### src/rtl/adc_serial_capture.sv
// adc_serial_capture: one AD7673 conversion (CNVST pulse, BUSY wait, serial read) per start strobe.
// Build option ADC_OFFSET_SUB_EN adds an offset input, subtracted from each word and saturated at 0.
module adc_serial_capture #(
    parameter int DATA_WIDTH          = 16,
    parameter int INDEX_WIDTH         = 8,
    parameter int CNVST_LOW_CYCLES    = 2,
    parameter int BUSY_TIMEOUT_CYCLES = 250,
    parameter int SCLK_HALF_CYCLES    = 2
) (
    input  logic                   clk,
    input  logic                   reset,
    input  logic                   start,
    input  logic                   frame_start,
    input  logic                   clear_errors,
    input  logic                   adc_busy,
    input  logic                   adc_sdout,
`ifdef ADC_OFFSET_SUB_EN
    input  logic [DATA_WIDTH-1:0]  offset,
`endif
    output logic                   adc_cnvst_n,
    output logic                   adc_cs_n,
    output logic                   adc_sclk,
    output logic                   sample_valid,
    output logic [DATA_WIDTH-1:0]  sample_data,
    output logic [INDEX_WIDTH-1:0] sample_index,
    output logic                   sample_error,
    output logic                   err_overrun,
    output logic                   err_timeout,
    output logic                   idle
);

    // state     | meaning
    // IDLE      | waiting for start
    // CONV      | adc_cnvst_n held low
    // WAIT_BUSY | waiting for synchronized BUSY to fall, with timeout
    // SHIFT     | adc_cs_n low, clocking DATA_WIDTH bits in MSB first
    // DONE      | sample_valid high for one cycle, index advances
    typedef enum logic [2:0] {
        IDLE,
        CONV,
        WAIT_BUSY,
        SHIFT,
        DONE
    } state_t;

    localparam int TMR_W = $clog2(BUSY_TIMEOUT_CYCLES + CNVST_LOW_CYCLES + SCLK_HALF_CYCLES);
    localparam int BIT_W = $clog2(DATA_WIDTH);

    localparam logic [TMR_W-1:0] CNV_LOAD   = TMR_W'(CNVST_LOW_CYCLES - 1);
    localparam logic [TMR_W-1:0] WAIT_LOAD  = TMR_W'(BUSY_TIMEOUT_CYCLES - 1);
    localparam logic [TMR_W-1:0] BLANK_END  = TMR_W'(BUSY_TIMEOUT_CYCLES - 5);
    localparam logic [TMR_W-1:0] HALF_LOAD  = TMR_W'(SCLK_HALF_CYCLES - 1);
    localparam logic [BIT_W-1:0] BITS_LOAD  = BIT_W'(DATA_WIDTH - 1);

    state_t                 state;
    logic [TMR_W-1:0]       timer;
    logic [BIT_W-1:0]       bit_cnt;
    logic [DATA_WIDTH-1:0]  shift_reg;
    logic [DATA_WIDTH-1:0]  word_out;
    logic [INDEX_WIDTH-1:0] idx;
    logic                   busy_m;
    logic                   busy_s;

    always_ff @(posedge clk) begin
        if (reset) begin
            busy_m <= 1'b0;
            busy_s <= 1'b0;
        end else begin
            busy_m <= adc_busy;
            busy_s <= busy_m;
        end
    end

`ifdef ADC_OFFSET_SUB_EN
    always_comb begin
        word_out = '0;
        if (shift_reg > offset)
            word_out = shift_reg - offset;
    end
`else
    always_comb word_out = shift_reg;
`endif

    always_ff @(posedge clk) begin
        if (reset) begin
            state        <= IDLE;
            timer        <= '0;
            bit_cnt      <= '0;
            shift_reg    <= '0;
            idx          <= '0;
            adc_cnvst_n  <= 1'b1;
            adc_cs_n     <= 1'b1;
            adc_sclk     <= 1'b0;
            sample_valid <= 1'b0;
            sample_data  <= '0;
            sample_index <= '0;
            sample_error <= 1'b0;
            err_overrun  <= 1'b0;
            err_timeout  <= 1'b0;
            idle         <= 1'b1;
        end else begin
            sample_valid <= 1'b0;
            if (frame_start)
                idx <= '0;
            // Clears come first so a same-cycle error event below overrides them.
            if (clear_errors) begin
                err_overrun <= 1'b0;
                err_timeout <= 1'b0;
            end
            if (start && state != IDLE)
                err_overrun <= 1'b1;

            case (state)
                IDLE: begin
                    if (start) begin
                        state       <= CONV;
                        adc_cnvst_n <= 1'b0;
                        idle        <= 1'b0;
                        timer       <= CNV_LOAD;
                    end
                end
                CONV: begin
                    if (timer == '0) begin
                        adc_cnvst_n <= 1'b1;
                        state       <= WAIT_BUSY;
                        timer       <= WAIT_LOAD;
                    end else begin
                        timer <= timer - 1'b1;
                    end
                end
                WAIT_BUSY: begin
                    // The first four cycles are blanked: BUSY has not yet risen through the synchronizer.
                    if (timer <= BLANK_END && !busy_s) begin
                        state    <= SHIFT;
                        adc_cs_n <= 1'b0;
                        adc_sclk <= 1'b1;
                        timer    <= HALF_LOAD;
                        bit_cnt  <= BITS_LOAD;
                    end else if (timer == '0) begin
                        state        <= DONE;
                        sample_valid <= 1'b1;
                        sample_data  <= '0;
                        sample_index <= idx;
                        sample_error <= 1'b1;
                        err_timeout  <= 1'b1;
                    end else begin
                        timer <= timer - 1'b1;
                    end
                end
                SHIFT: begin
                    if (timer != '0) begin
                        timer <= timer - 1'b1;
                    end else begin
                        timer <= HALF_LOAD;
                        if (adc_sclk) begin
                            adc_sclk  <= 1'b0;
                            shift_reg <= {shift_reg[DATA_WIDTH-2:0], adc_sdout};
                        end else if (bit_cnt == '0) begin
                            adc_cs_n     <= 1'b1;
                            state        <= DONE;
                            sample_valid <= 1'b1;
                            sample_data  <= word_out;
                            sample_index <= idx;
                            sample_error <= 1'b0;
                        end else begin
                            bit_cnt  <= bit_cnt - 1'b1;
                            adc_sclk <= 1'b1;
                        end
                    end
                end
                DONE: begin
                    state <= IDLE;
                    idle  <= 1'b1;
                    if (!frame_start)
                        idx <= idx + 1'b1;
                end
                default: begin
                    state <= IDLE;
                    idle  <= 1'b1;
                end
            endcase
        end
    end

endmodule
### config.mk
export PLATFORM = asap7
export DESIGN_NAME = adc_serial_capture
export DESIGN_NICKNAME = d
export VERILOG_FILES = /design/src/rtl/adc_serial_capture.sv
export SDC_FILE = /design/constraint.sdc
export NUM_CORES = 1
export LEC_CHECK = 0
export ABC_AREA = 1
export BUFFER_PORTS_ARGS = -buffer_cell BUFx2_ASAP7_75t_R
export CAP_MARGIN = 10
export CORE_MARGIN = 1
export CORE_UTILIZATION = 30
export CORNER = TC
export DETAILED_ROUTE_END_ITERATION = 8
export PLACE_DENSITY = 0.56
export SLEW_MARGIN = 20
export SYNTH_ARGS = -nofsm -noshare
export SYNTH_HDL_FRONTEND = slang
export SYNTH_SLANG_ARGS = --single-unit
### constraint.sdc
# times in ps, capacitances in fF
create_clock -name clk -period 360 [get_ports clk]
set_clock_uncertainty 20 [all_clocks]
set_input_delay 36 -clock clk [delete_from_list [all_inputs] [get_ports clk]]
set_output_delay 36 -clock clk [all_outputs]
set_load 0.5 [all_outputs]
### After elaboration in Yosys (flattened, before gate mapping)

Index checks and enable logic that the tools add are counted.

* add/subtract/negate cells: 3
* magnitude comparators: 1
* equal/unequal tests: 15
* mux-type cells: 65
* bitwise gates (word level): 2
* reduce and logical (&&, ||, !) cells: 22

Operator list (count)
* 2-to-1 mux 8 bit: 13
* 2-to-1 mux 16 bit: 5
* case mux 16 bit (2 select lines): 1
* case mux 8 bit (4 select lines): 1
* 2-to-1 mux 1 bit: 25
* 2-to-1 mux 3 bit: 7
* inequality test 2 bit (second input constant): 9
* 2-to-1 mux 4 bit: 4
* case mux 8 bit (2 select lines): 1
* case mux 1 bit (2 select lines): 6
* case mux 3 bit (4 select lines): 1
* AND reduction 3 bit: 4
* AND reduction 6 bit: 2
* AND reduction 5 bit: 2
* adder 8 x 1 -> 8 bit (second input constant): 1
* <= comparator 8 bit (second input constant): 1
* logical NOT 8 bit: 1
* case mux 4 bit (2 select lines): 1
* nonzero test 8 bit: 1
* subtractor 8 x 1 -> 8 bit (second input constant): 1
* == test 3 x 2 -> 1 bit (second input constant): 2
* inequality test 3 bit (second input constant): 2
* nonzero test 2 bit: 3
* logical NOT 4 bit: 1
* other kinds (11): 13

* flip-flop bits (word level): 73
* input port bits: 7
* output and inout bits: 32
* logic and storage cells: 125

### Logic depth before layout (Yosys ltp)

Gate-level depths: netlist of run 1.

* depth in word-level cells: 5
* gate-level depth with buffers: 10

### Worst setup path before layout of run 1

Ideal clock, no wire load.

* kind: register -> register
* start point: reg state[2]
* end point: reg sample_data[10]
* setup time: 20.5 ps
* arrival time: 269.9 ps
* path slack: 49.6 ps
* stages on the path, launching flop included: 9
* buffers on the path: 1
* period minus slack after synthesis: 310.4 ps
* cells stage by stage: DFFHQNx1 > INVx4 > NOR2x2 > NAND2x2 > OR3x2 > AOI21x1 > BUFx6f > OAI21x1 > NOR2x2

* longest elaborated chain between the ends: 3
* elaborated cells between the ends (all ways): 10
* classes of those cells: eq/ne: 7; mux: 1; reduce/logical: 2

Ends and longest elaborated chain
* from (decl): line 55 `state_t state;`
* from (signal assigned): line 86 `state <= IDLE;`
* from (signal assigned): line 116 `state <= CONV;`
* from (signal assigned): line 125 `state <= WAIT_BUSY;`
* == test 3 x 2 -> 1 bit: line 113 `case (state)`
* inequality test 2 bit (no source line) or nonzero test 2 bit (tied branches)
* AND reduction 6 bit (no source line)
* to (signal assigned): line 162 `sample_data <= word_out;`
* to (decl): line 24 `output logic [DATA_WIDTH-1:0] sample_data,`

Parallel ways exist; a longest one is shown, timed or not.
A chain may end at the register's enable or synchronous reset.

### Worst setup path after layout of run 1

* start point: reg state[2]
* end point: reg sample_index[5]

* longest elaborated chain between the ends: 3
* elaborated cells between the ends (all ways): 10
* classes of those cells: eq/ne: 7; mux: 1; reduce/logical: 2

Ends and longest elaborated chain
* == test 3 x 2 -> 1 bit: line 113
* inequality test 2 bit (no source line) or nonzero test 2 bit (tied branches)
* AND reduction 6 bit (no source line)
* to (signal assigned): line 143 `sample_index <= idx;`
* to (signal assigned): line 163 `sample_index <= idx;`
* to (decl): line 25 `output logic [INDEX_WIDTH-1:0] sample_index,`

Parallel ways exist; a longest one is shown, timed or not.

==> results of run 1 <==
[cells in the final DEF (no fill, tap or decap), drive strengths merged]
| master | n |
|---|---|
| DFFHQN | 73 |
| BUF | 71 |
| INV | 68 |
| NOR2 | 48 |
| AOI21 | 46 |
| NAND2 | 42 |
| OAI21 | 40 |
| AND2 | 26 |
| AO21 | 21 |
| OR3 | 17 |
| OA21 | 12 |
| NAND3 | 6 |
| AND3 | 4 |
| XOR2 | 4 |
| AOI211 | 2 |
| OR2 | 1 |
| NOR3 | 1 |
| OAI22 | 1 |
| OR4 | 1 |
| XNOR2 | 1 |
| OA211 | 1 |
[worst max-delay path, stage by stage (launching register included)]
cell and delay [ps]:
DFFHQNx1 76, INVx4 21, NOR2x2 26, NAND2x2 24, OR3x2 49, AOI21x1 18, BUFx6f 31, AND2x2 38
NOR2x2 11
[report_power, final]
part | switching, mW | internal, mW
Clock | 0.0822 | 0.0822
Sequential | 0.0228 | 0.292
Combinational | 0.236 | 0.138
[final cells by class]
type | count | area, um2
multi-input combinational | 274 | 28.9
sequential | 73 | 21.3
timing repair buffer | 56 | 4.33
clock inverter | 1 | 0.0729
tap | 98 | 2.86
inverter | 67 | 3.02
clock buffer | 15 | 1.66
fill | 876 | 116
[worst max-delay path by stage]
| stage | slack (ps) | start | endpoint |
|---|---|---|---|
| CTS | 24 | state[2] | sample_index[5] |
| global route | 5 | state[2] | sample_index[4] |
| floorplan | 50 | state[2] | sample_data[10] |
| detailed placement | 24 | state[2] | sample_index[6] |
| global placement | 32 | state[2] | sample_index[4] |
| finish | 17 | state[2] | sample_index[5] |
[stage by stage]
step	setup slack (ps)	hold WS [ps]	total power, mW	instance area, um2
after floorplan	49.6	23.1	0.661	55.2
after global placement	32.1	29.5	0.699	59.8
after detailed placement	24.2	29.7	0.701	59.8
after CTS	24.3	3.40	0.861	62.2
after global routing	4.87	2.04	0.888	62.2
final	17.4	3.96	0.854	62.2
[per-layer routing]
layer	vias to the layer above	track usage (%)	share of wire (%)
M1	1468	-	-
M2	1830	10.4	41
M3	115	10.1	50
M4	39	1.65	4.6
M5	0	1.68	3.7
M6	0	0	0
M7	-	0	0
[cell families after synthesis]
group	after synthesis
simple gates	146
compound gates	123
buf+inv	86
flops	73
xor+xnor	5
[repair_timing]
action | in CTS | in global routing
hold endpoints to repair | 6 | 0
setup buffers | 0 | 0
hold buffers | 9 | 0
==> out/results.tsv, run 1 <==
metric	value	unit
drt_iter0_markers	37	
min_to	busy_m	
synth_xor_area_share	1.45	%
synthArstFlopShare	0	%
synth_compound_area_share	24.8	%
drt_wl_total	908	um
layout.nets	488	
drc_errors	0	
clk_latency	63	ps
ctsResizeCount	0	
reg2reg_slack	17	ps
num_vias	3452	
synth_comb_area_leader	simple AND/OR/NAND/NOR gates	
arrival	382	ps
path_class	reg2reg	
whs_path_depth	4	
coreArea	179	um2
synth_seq_cells	73	
finalNonFillerCells	584	
finalCriticalPeriod	343	ps
syn_nets	440	
gp_congestion	0.514	
cts_max_path_buffers	2	
grt_pass1_vias	3513	
wl_m2	375	um
grt_pass1_wl	1580	um
cts.sinks	73	
drv_cap	0	
cp-end-kind	flop	
cts_max_level	3	
finalHoldViolations	0	
rsz0062_at_grt	false	
cp.required	399	ps
cp_max_fo	36	
grt_util_all_layers	4.89	%
vias_per_cell	5.91	
synth.most_common_cell	DFFHQNx1	
num_rows	49	
synth.top_cell.area_share	38.6	%
place_inst	559	
setup_viol	0	
r2r-start	state[2]	
io_buffers	38	
tightest_slew	152	ps
ir_drop	0.00241	V
r2r_cells	8	
yosys.area_share.adder	0	%
max_slew_margin	52.7	%
holdCritStartpoint	adc_busy	
overflow	0	
status	completed	
grt_start_max_net_pins	40	
wl_per_cell	1.55	um
drtPass1Iterations	4	
synth_cell_types	31	
ys_warn_count	1	
synth_flop_cell	DFFHQNx1	
period_share	95.2	%
pin_count	39	
clk_pin_slew	23	ps
mappedNetlistArea	55.2	um2
holdCritPathClass	in2reg	
n_antenna_cell	0	
cts_buffers	9	
critPathLaunchType	flop	
p_per_area	13700	nW/um2
wl_m4	42	um
ys_seq_area_share	38.6	%
synth_area_leaders	DFFHQNx1, AOI21x1, OAI21x1	
synthSimpleGateAreaFrac	26.2	%
post_synth.cell_area_avg	0.127	um2
fin_util	34.8	%
hpwlAfterDp	686	um
power.leakage	55.4	nW
initial_utilization	30.9	%
cts_tree	built	
wl_m3	456	um
ant_nets	0	
finalSetupTns	0	ps
slew_viol_final	0	
r2r-end	sample_index[5]	
syn_to_final_growth	12.7	%
root_buffer	BUFx4	
fp.dieW	15.6	um
fp.dieH	15.6	um
drive_above_1_share	28.4	%
die_area	242	um2
ys_top_cells_by_count	DFFHQNx1, INVx1, AOI21x1, OAI21x1, NAND2x1	
synth_largest_area_cell	DFFHQNx1	
synth_cells	433	
timing.fmax	2920	MHz
(Power assumes the default switching activity.)
==> run 2, diff against run 1 <==
CELL_PAD_IN_SITES_DETAIL_PLACEMENT = 1   (was default)
CELL_PAD_IN_SITES_GLOBAL_PLACEMENT = 1   (was default)
PLACE_DENSITY = 0.65   (was 0.56)
SLEW_MARGIN = 40   (was 20)
==> out/results.tsv, run 2 (synthesized netlist as in run 1, its figures left out) <==
metric	value	unit	change
p_per_area	14300	nW/um2	+4.1%
timing.fmax	2980	MHz	+2.3%
tightest_slew	139	ps	-13.0 ps
wl_per_cell	1.65	um	+6.4%
n_antenna_cell	0		unchanged
cp_max_fo	9		-75%
cp.required	389	ps	-11 ps
gp_congestion	0.540		+5.1%
num_vias	3451		-0.029%
max_slew_margin	56.7	%	+4.0 points
syn_to_final_growth	14.6	%	
cts_max_path_buffers	2		unchanged
place_inst	560		+0.18%
drv_cap	0		unchanged
regArea	21.3	um2	unchanged
finalSetupTns	0	ps	unchanged
arrival	364	ps	-18 ps
slew_viol_final	0		unchanged
layout.nets	492		+0.82%
fin_area	63.2	um2	+1.6%
grt_start_max_net_pins	40		unchanged
io_buffers	38		unchanged
ant_nets	0		unchanged
fp.dieW	15.6	um	unchanged
holdCritPathClass	in2reg		
layout_common_cells	DFFHQNx1, INVx1, BUFx2		
fin_util	35.4	%	+0.57 points
multi_input_area	28.9	um2	unchanged
fp.dieH	15.6	um	unchanged
grt_pass1_wl	1660	um	+5.1%
critPathLaunchType	flop		
setup_viol	0		unchanged
post_dp_cell_area	59.9	um2	+0.24%
finalCriticalPeriod	335	ps	-7.55 ps
final_common_cell	DFFHQNx1		
cts_setup_buffers	0		unchanged
grt_util_all_layers	5.33	%	+0.43 points
coreArea	179	um2	unchanged
clk_latency	64	ps	about the same
pin_count	39		unchanged
finalNonFillerCells	588		+0.68%
drtPass1Iterations	2		-2
initial_utilization	30.9	%	unchanged
drt_wl_total	973	um	+7.2%
num_rows	49		unchanged
root_buffer	BUFx4		
cts_tree	built		
rsz0062_at_grt	false		
grt_pass1_vias	3511		-0.057%
cp-end-kind	flop		
power.leakage	57.2	nW	+3.3%
cts_max_level	3		unchanged
overflow	0		unchanged
cts.sinks	73		unchanged
fillers	1035		+18%
finalHoldViolations	0		unchanged
drc_errors	0		unchanged
status	completed		
ir_drop	0.00314	V	+30%
cts_buffers	9		unchanged
vias_per_cell	5.87		-0.71%
path_class	reg2reg		
whs	6.59	ps	+2.63 ps
die_area	242	um2	unchanged
hpwlAfterDp	727	um	+6.0%
clk_pin_slew	25	ps	+3 ps
period_share	93.1	%	-2.1 points
drt_iter0_markers	89		+140%
drive_above_1_share	29.0	%	+0.58 points
run 2: cell count changes in the layout (fill, tap and decap cells not counted):
cell / before / now
INVx5: 0 / 2
BUFx24: 0 / 2
BUFx10: 2 / 1
BUFx6f: 2 / 3
run 2: layout make-up:
cell class | instances | share of cell area (%)
tap | 98 | 4.52
inverter | 67 | 4.78
sequential | 73 | 33.7
timing repair buffer | 60 | 7.43
multi-input combinational | 274 | 45.8
clock inverter | 3 | 0.438
clock buffer | 13 | 3.35
run 2: final timing paths:
check,end,start,cells past startpoint,slack (ps)
setup / recovery,sample_data[15],state[2],9,25
hold / removal,shift_reg[0],adc_sdout,5,7
setup reg to reg,sample_data[15],state[2],9,25
hold reg to reg,busy_s,busy_m,1,30
run 2: layer usage:
metal,global-route usage (%),routed length (um),vias up
M7,0,0,-
M6,0,0,0
M5,2.47,40,0
M4,1.49,33,42
M3,10.7,491,80
M2,11.2,407,1853
M1,-,-,1476
run 2: report_power, final:
group | internal (mW) | switching, mW
clock | 0.121 | 0.0933
combinational | 0.137 | 0.236
sequential | 0.292 | 0.0233
run 2: through the flow:
stage               setup slack (ps)  power [mW]
floorplan                       49.6       0.661
CTS                             23.6       0.913
detailed placement              30.2       0.702
global route                    5.74       0.941
global placement                33.8       0.698
finish                          25.0       0.903
run 2: worst max-delay path: stages (launching register included):
cell	delay (ps)
DFFHQNx1	78
INVx4	22
NOR2x2	26
NAND2x2	19
BUFx3	31
INVx2	20
OAI21x1	28
NAND3x2	39
OAI21x1	18
AOI21x1	13
run 2: timing repair:
| action | in CTS | in global routing |
|---|---|---|
| hold buffers | 11 | 1 |
| resized for setup | 0 | 0 |
| endpoints found under the hold margin | 6 | 1 |
==> run 3, diff against run 2 <==
CELL_PAD_IN_SITES_DETAIL_PLACEMENT = 0   (was 1)
CORE_UTILIZATION = 47   (was 30)
PLACE_DENSITY = 0.89   (was 0.65)
REMOVE_ABC_BUFFERS = 1   (was default)
==> out/results.tsv, run 3 (synthesized netlist as in run 1, its figures left out) <==
metric	value	unit	change
fin_area	62.0	um2	-1.9%
drt_wl_total	843	um	-13%
dp_slack	22.0	ps	-8.24 ps
drive_above_1_share	28.4	%	-0.58 points
gp_congestion	0.555		+2.7%
finalNonFillerCells	564		-4.1%
cts.sinks	73		unchanged
pin_count	39		unchanged
fp.dieH	12.8	um	-18%
critPathSlowestCell	DFFHQNx1		
wl_per_cell	1.49	um	-9.7%
worst_slack	17.8	ps	-7.16 ps
overflow	0		unchanged
cts_hold_buf	10		-1
cpPeakStageDelay	76	ps	-2 ps
initial_utilization	48.5	%	+18 points
grt_pass1_vias	3320		-5.4%
layout_common_cells	DFFHQNx1, INVx1, BUFx2		
cts_max_path_buffers	2		unchanged
num_vias	3437		-0.41%
place_inst	538		-3.9%
timing.fmax	2920	MHz	-2.1%
cts_tree	built		
io_buffers	38		unchanged
finalPower	0.881	mW	-2.4%
fillers	600		-42%
r2r-start	state[2]		
tightest_slew	147	ps	+8.18 ps
n_antenna_cell	0		unchanged
arrival	372	ps	+8 ps
hpwlAfterDp	634	um	-13%
holdCritPathClass	in2reg		
p_per_area	14200	nW/um2	-0.52%
cp_max_fo	32		+23
cp_common_cell	NOR2x2		
critPathLaunchType	flop		
vias_per_cell	6.09		+3.8%
root_buffer	BUFx4		
cts_max_level	3		unchanged
min_to	busy_m		
whs_path_depth	4		-1
ir_drop	0.00689	V	+120%
r2r-end	sample_index[4]		
wl_m4	47	um	+42%
clk_pin_slew	23	ps	-2 ps
wl_m2	369	um	-9.3%
r2r_cells	8		-1
grt_util_all_layers	6.64	%	+1.3 points
period_share	95.1	%	+2.0 points
clk_latency	62	ps	-2 ps
drt_iter0_markers	30		-66%
rsz0062_at_grt	false		
status	completed		
max_slew_margin	54.1	%	-2.6 points
layout.nets	488		-0.81%
finalHoldViolations	0		unchanged
path_cells	INVx4 > NOR2x2 > NAND2x2 > OR3x2 > AOI21x1 > BUFx6f > OAI21x1 > NOR2x2		
ant_nets	0		unchanged
fp.dieW	12.8	um	-18%
syn_to_final_growth	12.4	%	
ctsResizeCount	0		unchanged
wl_m3	394	um	-20%
power.leakage	56.0	nW	-2.1%
final_common_cell	DFFHQNx1		
setup_viol	0		unchanged
cp-end-kind	flop		
drc_errors	0		unchanged
die_area	165	um2	-32%
drtPass1Iterations	3		+1
path_class	reg2reg		
reg2reg_slack	18	ps	-7 ps
cts_buffers	9		unchanged
finalCriticalPeriod	342	ps	+7.16 ps
cp.required	390	ps	about the same
drv_cap	0		unchanged
num_rows	39		-20%
slew_viol_final	0		unchanged
grt_pass1_wl	1440	um	-13%
grt_start_max_net_pins	40		unchanged
cts_setup_buffers	0		unchanged
holdCritStartpoint	adc_busy		
post_dp_cell_area	59.1	um2	-1.4%
coreArea	114	um2	-36%
-- run 3: cell count changes in the layout (fill, tap and decap cells not counted) --
cell | previous run | this run
BUFx4f | 1 | 2
BUFx3 | 7 | 6
INVx5 | 2 | 0
BUFx10 | 1 | 2
BUFx6f | 3 | 2
BUFx2 | 50 | 48
BUFx24 | 2 | 1
INVx3 | 1 | 2
-- run 3: how the worst max path moves through the flow --
stage,cells past startpoint,slack (ps),end,startpoint
floorplan,7,-42,sample_error,state[2]
global placement,8,27,sample_index[1],state[2]
detailed placement,8,22,sample_index[4],state[2]
CTS,8,22,sample_index[4],state[2]
global route,8,6,sample_index[4],state[2]
finish,8,18,sample_index[4],state[2]
-- run 3: layout make-up --
class                   instances  area, um2  area share (%)
flip-flops and latches         73       21.3            34.3
clock inverters                 2      0.146           0.235
clock buffers                  14       2.00            3.22
well taps                      78       2.27            3.67
inverters                      67       3.02            4.87
repair buffers                 56       4.32            6.96
multi-input cells             274       28.9            46.7
-- run 3: per-stage QoR --
stage	hold WS [ps]	util [%]	TNS, ps
finish	5.44	54.5	0
global route	3.14	54.5	0
CTS	3.88	54.5	0
detailed placement	30.8	52.0	0
global placement	29.3	52.0	0
floorplan	10.7	-	-815
-- run 3: routing by layer --
metal / vias up / GRT usage [%] / share of wire [%]
M1: 1468 / - / -
M2: 1812 / 15.4 / 44
M3: 119 / 12.5 / 47
M4: 38 / 1.87 / 5.6
M5: 0 / 2.81 / 3.7
M6: 0 / 0 / 0
M7: - / 0 / 0
-- run 3: report_power, final --
group / switching, mW / leakage [nW] / internal [mW] / total, mW
clock network: 0.0846 / 2.83 / 0.108 / 0.192
logic: 0.234 / 37.1 / 0.138 / 0.373
registers: 0.0233 / 16.1 / 0.292 / 0.316
-- run 3: worst max-delay path, delay by kind of cell (launching register included) --
| family | cells | cell delay [ps] |
|---|---|---|
| simple gates | 4 | 119 |
| flops | 1 | 76 |
| buf+inv | 2 | 56 |
| compound gates | 2 | 44 |
